### src/rtl/hdr_pkg.sv
// Shared definitions for the header word server: header geometry,
// FSM state encoding and small word-packing helpers.
package hdr_pkg;

    localparam int HDR_BYTES   = 80;
    localparam int HDR_WORDS   = 20;
    localparam int NONCE_WORD  = 19;
    localparam int NONCE_BYTE0 = 76;

    typedef enum logic [1:0] {
        S_EMPTY = 2'd0,
        S_READY = 2'd1,
        S_SERVE = 2'd2
    } hdr_state_e;

    // Four header bytes to one big-endian word, first byte in bits 31:24.
    function automatic logic [31:0] pack_be(
        input logic [7:0] b0,
        input logic [7:0] b1,
        input logic [7:0] b2,
        input logic [7:0] b3
    );
        return {b0, b1, b2, b3};
    endfunction

    // The nonce is kept numerically but travels little-endian in the header,
    // so word 19 is its byte-reversed image.
    function automatic logic [31:0] nonce_to_word(input logic [31:0] n);
        return {n[7:0], n[15:8], n[23:16], n[31:24]};
    endfunction

endpackage

### src/rtl/nonce_counter.sv
// Nonce register for the header word server: byte-wise load from the
// header stream, increment, synchronous clear and the sticky exhausted flag.
// Optional feature macro: NONCE_RANGE_EN (stop at nonce_limit instead of
// wrapping at 32'hFFFF_FFFF).
module nonce_counter #(
    parameter logic [31:0] NONCE_RST = 32'h0000_0000
) (
    input  logic        clk,
    input  logic        rst_n,
    input  logic        clear,
    input  logic        ld_en,
    input  logic [1:0]  ld_sel,
    input  logic [7:0]  ld_byte,
    input  logic        inc,
`ifdef NONCE_RANGE_EN
    input  logic [31:0] nonce_limit,
`endif
    output logic [31:0] nonce,
    output logic        exhausted
);

    logic [31:0] nonce_r;
    logic [31:0] nonce_next_s;
    logic        exhausted_r;
    logic        exhausted_next_s;

    // Next nonce/flag: a header byte write wins over an increment in the same cycle.
    always_comb begin
        nonce_next_s     = nonce_r;
        exhausted_next_s = exhausted_r;
        if (ld_en) begin
            case (ld_sel)
                2'd0:    nonce_next_s[7:0]   = ld_byte;
                2'd1:    nonce_next_s[15:8]  = ld_byte;
                2'd2:    nonce_next_s[23:16] = ld_byte;
                2'd3:    nonce_next_s[31:24] = ld_byte;
                default: nonce_next_s        = nonce_r;
            endcase
        end else if (inc) begin
`ifdef NONCE_RANGE_EN
            if (exhausted_r) begin
                nonce_next_s = nonce_r;
            end else if (nonce_r == nonce_limit) begin
                exhausted_next_s = 1'b1;
            end else begin
                nonce_next_s = nonce_r + 32'd1;
            end
`else
            if (nonce_r == 32'hFFFF_FFFF) begin
                exhausted_next_s = 1'b1;
            end else begin
                exhausted_next_s = exhausted_r;
            end
            nonce_next_s = nonce_r + 32'd1;
`endif
        end else begin
            nonce_next_s = nonce_r;
        end
    end

    // Nonce and exhausted registers; clear behaves like reset.
    always_ff @(posedge clk or negedge rst_n) begin
        if (!rst_n) begin
            nonce_r     <= NONCE_RST;
            exhausted_r <= 1'b0;
        end else if (clear) begin
            nonce_r     <= NONCE_RST;
            exhausted_r <= 1'b0;
        end else begin
            nonce_r     <= nonce_next_s;
            exhausted_r <= exhausted_next_s;
        end
    end

    assign nonce     = nonce_r;
    assign exhausted = exhausted_r;

endmodule

### src/rtl/header_word_server.sv
// Header word server: captures an 80-byte block header byte-serially and
// serves it as big-endian 32-bit words on an addr/rq/data/rdy interface,
// with word 19 replaced by the live nonce counter.
// Optional feature macro: NONCE_RANGE_EN (adds nonce_limit input).
module header_word_server
    import hdr_pkg::*;
#(
    parameter logic [31:0] NONCE_RST = 32'h0000_0000
) (
    input  logic        clk,
    input  logic        rst_n,
    input  logic        clear,
    input  logic        ld_valid,
    input  logic [7:0]  ld_data,
    output logic        loaded,
    input  logic [4:0]  addr,
    input  logic        rq,
    output logic [31:0] data,
    output logic        rdy,
    input  logic        next_nonce,
`ifdef NONCE_RANGE_EN
    input  logic [31:0] nonce_limit,
`endif
    output logic [31:0] nonce,
    output logic        exhausted
);

    hdr_state_e  state_r;
    hdr_state_e  state_next_s;
    logic [7:0]  hdr_mem_r [0:HDR_BYTES-1];
    logic [6:0]  ptr_r;
    logic        rq_d_r;
    logic        loaded_r;
    logic [31:0] data_r;
    logic        rdy_r;

    logic        rq_edge_s;
    logic        ld_take_s;
    logic        last_byte_s;
    logic        serve_start_s;
    logic        nonce_ld_s;
    logic [6:0]  base_s;
    logic [31:0] word_sel_s;
    logic [31:0] nonce_s;

    // Request edge, byte acceptance and serve-start qualifiers.
    always_comb begin
        rq_edge_s     = rq & ~rq_d_r;
        ld_take_s     = (state_r == S_EMPTY) & ld_valid;
        last_byte_s   = ld_take_s & (ptr_r == 7'(HDR_BYTES - 1));
        serve_start_s = (state_r == S_READY) & rq_edge_s;
        nonce_ld_s    = ld_take_s & (ptr_r >= 7'(NONCE_BYTE0));
    end

    // Next-state logic; S_SERVE always lasts exactly one cycle.
    always_comb begin
        state_next_s = state_r;
        case (state_r)
            S_EMPTY: begin
                if (last_byte_s) begin
                    state_next_s = S_READY;
                end else begin
                    state_next_s = S_EMPTY;
                end
            end
            S_READY: begin
                if (rq_edge_s) begin
                    state_next_s = S_SERVE;
                end else begin
                    state_next_s = S_READY;
                end
            end
            S_SERVE: state_next_s = S_READY;
            default: state_next_s = S_EMPTY;
        endcase
    end

    // State register; clear forces the empty state.
    always_ff @(posedge clk or negedge rst_n) begin
        if (!rst_n) begin
            state_r <= S_EMPTY;
        end else if (clear) begin
            state_r <= S_EMPTY;
        end else begin
            state_r <= state_next_s;
        end
    end

    // Word mux; the word is captured on the request edge so a coincident
    // nonce advance cannot leak into the served value.
    always_comb begin
        base_s     = {addr, 2'b00};
        word_sel_s = 32'h0000_0000;
        if (addr < 5'(NONCE_WORD)) begin
            word_sel_s = pack_be(hdr_mem_r[base_s],
                                 hdr_mem_r[base_s + 7'd1],
                                 hdr_mem_r[base_s + 7'd2],
                                 hdr_mem_r[base_s + 7'd3]);
        end else if (addr == 5'(NONCE_WORD)) begin
            word_sel_s = nonce_to_word(nonce_s);
        end else begin
            word_sel_s = 32'h0000_0000;
        end
    end

    // Header byte storage; clear deliberately leaves the contents in place.
    always_ff @(posedge clk or negedge rst_n) begin
        if (!rst_n) begin
            for (int i = 0; i < HDR_BYTES; i++) begin
                hdr_mem_r[i] <= 8'h00;
            end
        end else if (clear) begin
            hdr_mem_r <= hdr_mem_r;
        end else if (ld_take_s) begin
            hdr_mem_r[ptr_r] <= ld_data;
        end else begin
            hdr_mem_r <= hdr_mem_r;
        end
    end

    // Byte pointer and loaded flag.
    always_ff @(posedge clk or negedge rst_n) begin
        if (!rst_n) begin
            ptr_r    <= 7'd0;
            loaded_r <= 1'b0;
        end else if (clear) begin
            ptr_r    <= 7'd0;
            loaded_r <= 1'b0;
        end else begin
            if (ld_take_s) begin
                ptr_r <= ptr_r + 7'd1;
            end else begin
                ptr_r <= ptr_r;
            end
            if (last_byte_s) begin
                loaded_r <= 1'b1;
            end else begin
                loaded_r <= loaded_r;
            end
        end
    end

    // Previous-cycle rq, tracked in every state so a level held across
    // loading does not count as a fresh edge.
    always_ff @(posedge clk or negedge rst_n) begin
        if (!rst_n) begin
            rq_d_r <= 1'b0;
        end else begin
            rq_d_r <= rq;
        end
    end

    // Served word and one-cycle rdy pulse; data holds between serves.
    always_ff @(posedge clk or negedge rst_n) begin
        if (!rst_n) begin
            data_r <= 32'h0000_0000;
            rdy_r  <= 1'b0;
        end else if (clear) begin
            data_r <= data_r;
            rdy_r  <= 1'b0;
        end else if (serve_start_s) begin
            data_r <= word_sel_s;
            rdy_r  <= 1'b1;
        end else begin
            data_r <= data_r;
            rdy_r  <= 1'b0;
        end
    end

    nonce_counter #(
        .NONCE_RST   (NONCE_RST)
    ) u_nonce (
        .clk         (clk),
        .rst_n       (rst_n),
        .clear       (clear),
        .ld_en       (nonce_ld_s),
        .ld_sel      (ptr_r[1:0]),
        .ld_byte     (ld_data),
        .inc         (next_nonce),
`ifdef NONCE_RANGE_EN
        .nonce_limit (nonce_limit),
`endif
        .nonce       (nonce_s),
        .exhausted   (exhausted)
    );

    assign loaded = loaded_r;
    assign data   = data_r;
    assign rdy    = rdy_r;
    assign nonce  = nonce_s;

endmodule

### config.mk
export PLATFORM = ihp-sg13g2
export DESIGN_NAME = header_word_server
export DESIGN_NICKNAME = d
export VERILOG_FILES = /design/src/rtl/hdr_pkg.sv /design/src/rtl/nonce_counter.sv /design/src/rtl/header_word_server.sv
export SDC_FILE = /design/constraint.sdc
export NUM_CORES = 1
export LEC_CHECK = 0
export ABC_AREA = 0
export BUFFER_PORTS_ARGS = -buffer_cell sg13g2_buf_2
export CAP_MARGIN = 40
export CELL_PAD_IN_SITES_DETAIL_PLACEMENT = 2
export CELL_PAD_IN_SITES_GLOBAL_PLACEMENT = 2
export CORE_MARGIN = 35
export CORE_UTILIZATION = 35
export DETAILED_ROUTE_END_ITERATION = 12
export PLACE_DENSITY_LB_ADDON = 0.1
export SETUP_SLACK_MARGIN = 0.2
export SLEW_MARGIN = 10
export SYNTH_ARGS = -nofsm -noshare
export SYNTH_HDL_FRONTEND = slang
export SYNTH_HIERARCHICAL = 1
export SYNTH_SLANG_ARGS = --single-unit
### constraint.sdc
create_clock -name clk -period 2.3 [get_ports clk]
set_clock_uncertainty 0.1 [all_clocks]
set_input_delay 0.46 -clock clk [delete_from_list [all_inputs] [get_ports clk]]
set_output_delay 0.46 -clock clk [all_outputs]
set_load 0.01 [all_outputs]
==> results.py <==
metrics = {
    "synthesis": {
        "yosysUniqueCellTypes": 37,
        "syn-cell-area_mm2": 0.0615,
        "ys_seq_area_frac": 0.545,
        "yosysWarnings": 4,
        "yosys_register_bits": 684,
        "synth.net_count": 2938,
        "syn_inst": 2919,
        "synth_area_per_cell_um2": 21.1,
        "ys.flop_type": "dfrbpq_1",
    },
    "routing": {
        "wl_metal2_um": 88000,
        "dr_wl_metal4_um": 2520,
        "vias_per_cell": 7.18,
        "drc_errors": 0,
        "drtPass1Iterations": 4,
        "totalWireLength_um": 159000,
        "wl_metal3_um": 68500,
        "ant_nets": 0,
        "wl_per_cell_um": 47.5,
        "drt_iter0_drc": 1002,
        "vias": 24000,
    },
    "critical_path": {
        "cp_slowest_stage_delay_ps": 350,
        "cp.required_ps": 2430,
        "crit_slowest_cell": "nand2_1",
        "path_cells": "nor2_2 -> nand3b_1 -> buf_8 -> nor3_2 -> buf_1 -> nand2_1 -> mux2_1",
        "critPathCaptureType": "flop",
        "r2r-end": "hdr_mem_r[200]",
        "worstSetupStartpointType": "flop",
        "reg2reg_slack_ps": 320,
        "crit_type": "flop to flop",
        "worst-endpoint-arrival_ps": 2110,
        "rr_worst_depth": 7,
        "r2r-start": "rdy",
        "crit_fanout": 8,
    },
    "floorplan": {
        "initial_core_util": 0.353,
        "die_h_um": 489,
        "coreArea_mm2": 0.174,
        "rows": 110,
        "tap_cells": 0,
        "die_w_um": 489,
        "io_pins": 86,
        "dieArea_mm2": 0.239,
    },
    "global_routing": {
        "grt_overflow": 0,
        "grt_max_degree": 17,
        "grt_pass1_vias": 26600,
        "grt_usage": 0.0852,
        "antenna_found_initial": 1,
        "grt_pass1_wl_um": 230000,
    },
    "final_layout": {
        "drive_gt1_frac": 0.116,
        "area_growth_pct": 11.2,
        "diodes": 0,
        "final_util": 0.392,
        "fin_nets": 3357,
        "stdcell_area_mm2": 0.0683,
        "mostFrequentLayoutCell": "dfrbpq_1",
        "fill_cells": 10900,
        "final_cell_mix": "dfrbpq_1, mux2_1, buf_1, o21ai_1, nand2b_1",
    },
    "sta": {
        "setup_viol": 0,
        "hold_violations": 0,
        "min_period_ps": 1980,
        "rsz0062_at_grt": "false",
        "slew_viol_final": 0,
        "worst_slew_pin_slew_ps": 650,
        "drv_fanout": 1,
        "layout_setup_ws_ps": 324,
        "fmax_mhz": 506,
        "hold_ws_ps": 111,
        "final.period_utilization": 0.859,
        "tns_ps": 0,
        "slew_headroom": 0.741,
    },
    "clocking": {
        "ctsResizeCount": 0,
        "cts_root_buf": "buf_16",
        "cts_max_path_buffers": 3,
        "cts_max_level": 4,
        "cts_setup_buffers": 0,
        "clkSinkCount": 684,
        "hold_buffers": 0,
        "clk_pin_slew_ps": 30,
        "tritoncts.num_buffers": 103,
        "clkLatencyLatePin_ps": 360,
        "cts_tree": "built",
    },
    "run_status": {
        "run_status": "finished with violations",
        "violations": "fanout limit",
    },
    "hold_path": {
        "hold_path_class": "input pin to flop",
        "hold_start": "rq",
        "whs_path_depth": 1,
        "whs_endpoint": "rq_d_r",
    },
    "placed_design": {
        "hpwlAfterDp_um": 122000,
        "place_ws_ps": -77.3,
        "dpl_cell_area_mm2": 0.0632,
        "io_buffers": 85,
        "place_congestion": 0.478,
    },
    "power": {
        "total_leakage_power_nw": 7010,
        "power_density_mw_per_mm2": 419,
        "peakVddDrop_mv": 8.72,
    },
    "flow_run": {
        "cap_violations": 0,
    },
}
routing by layer:
layer | vias up | part of all wire | track usage
Metal5 | - | 0.00025 | 0
Metal4 | 5 | 0.016 | 0.00180
Metal3 | 313 | 0.43 | 0.133
Metal2 | 12000 | 0.55 | 0.214
Metal1 | 11700 | - | -
worst max-delay path, delay by kind of cell (launching register included):
| kind | cells | cell delay [ps] |
|---|---|---|
| buffers and inverters | 2 | 410 |
| DFF | 1 | 220 |
| and+or+nand+nor | 4 | 910 |
| muxes | 1 | 220 |
logic make-up (layout without fill, tap and decap cells):
logic type,count (synthesis),count (layout),synth area share
simple gates,600,600,0.0916
xor+xnor,7,7,0.00165
compound gates,582,582,0.0967
mux,674,674,0.200
flops,684,684,0.545
buf+inv,372,800,0.0651
report_power, final:
part           internal [mW]  total [mW]  switching (mW)
sequential              16.3        16.4          0.0913
clock                   7.13        10.9            3.81
combinational          0.431        1.29           0.863
Yosys cell counts, types with 11 or more instances:
master	number	area [µm²]
a22oi_1	86	933
a221oi_1	68	987
nor2b_1	40	363
nand4_1	14	152
buf_1	128	929
a21o_1	39	495
inv_1	52	283
nor2_1	75	544
a21oi_1	121	1100
buf_8	44	1040
buf_4	75	1090
mux2_1	672	12200
nand2b_1	196	1780
nor3_1	11	99.8
or2_1	33	299
nand2_2	40	435
nand3b_1	34	432
dfrbpq_1	684	33500
buf_2	72	653
nand3_1	55	499
nand2_1	55	399
o21ai_1	268	2430
and2_1	13	118
sequential cells by signal, summed over array words and instances, names as in the netlist:
register and flops:
hdr_mem_r 608, u_nonce/nonce 32, ptr_r 7, rdy 1
rq_d_r 1, state_r 1, loaded 1, u_nonce/exhausted 1
data 32
worst max path at each step:
stage	startpoint	end	slack (ps)	depth (start not counted)
2_1_floorplan	ld_valid	u_nonce/nonce[6]	520	10
3_3_place_gp	addr[2]	data[14]	-80	9
3_5_place_dp	addr[1]	data[11]	-80	10
4_1_cts	rdy	u_nonce/nonce[18]	300	10
5_1_grt	rdy	hdr_mem_r[611]	210	7
6_report	rdy	hdr_mem_r[200]	320	7
final cells by class:
| type | instances | area [µm²] | share of cell area |
|---|---|---|---|
| Timing Repair Buffer | 633 | 5420 | 0.0794 |
| Clock inverter | 1 | 10.9 | 0.000159 |
| Multi-Input combinational cell | 1863 | 24000 | 0.351 |
| Sequential cell | 684 | 33500 | 0.491 |
| Inverter | 53 | 290 | 0.00425 |
| Clock buffer | 113 | 5130 | 0.0750 |
through the flow:
stage	power, mW	cells
finish	28.6	3347
global route	29.3	3347
CTS	28.7	3347
detailed placement	17.8	3233
global placement	17.8	3233
floorplan	17.1	2919
Note: power is estimated with default switching activity, not from simulation.
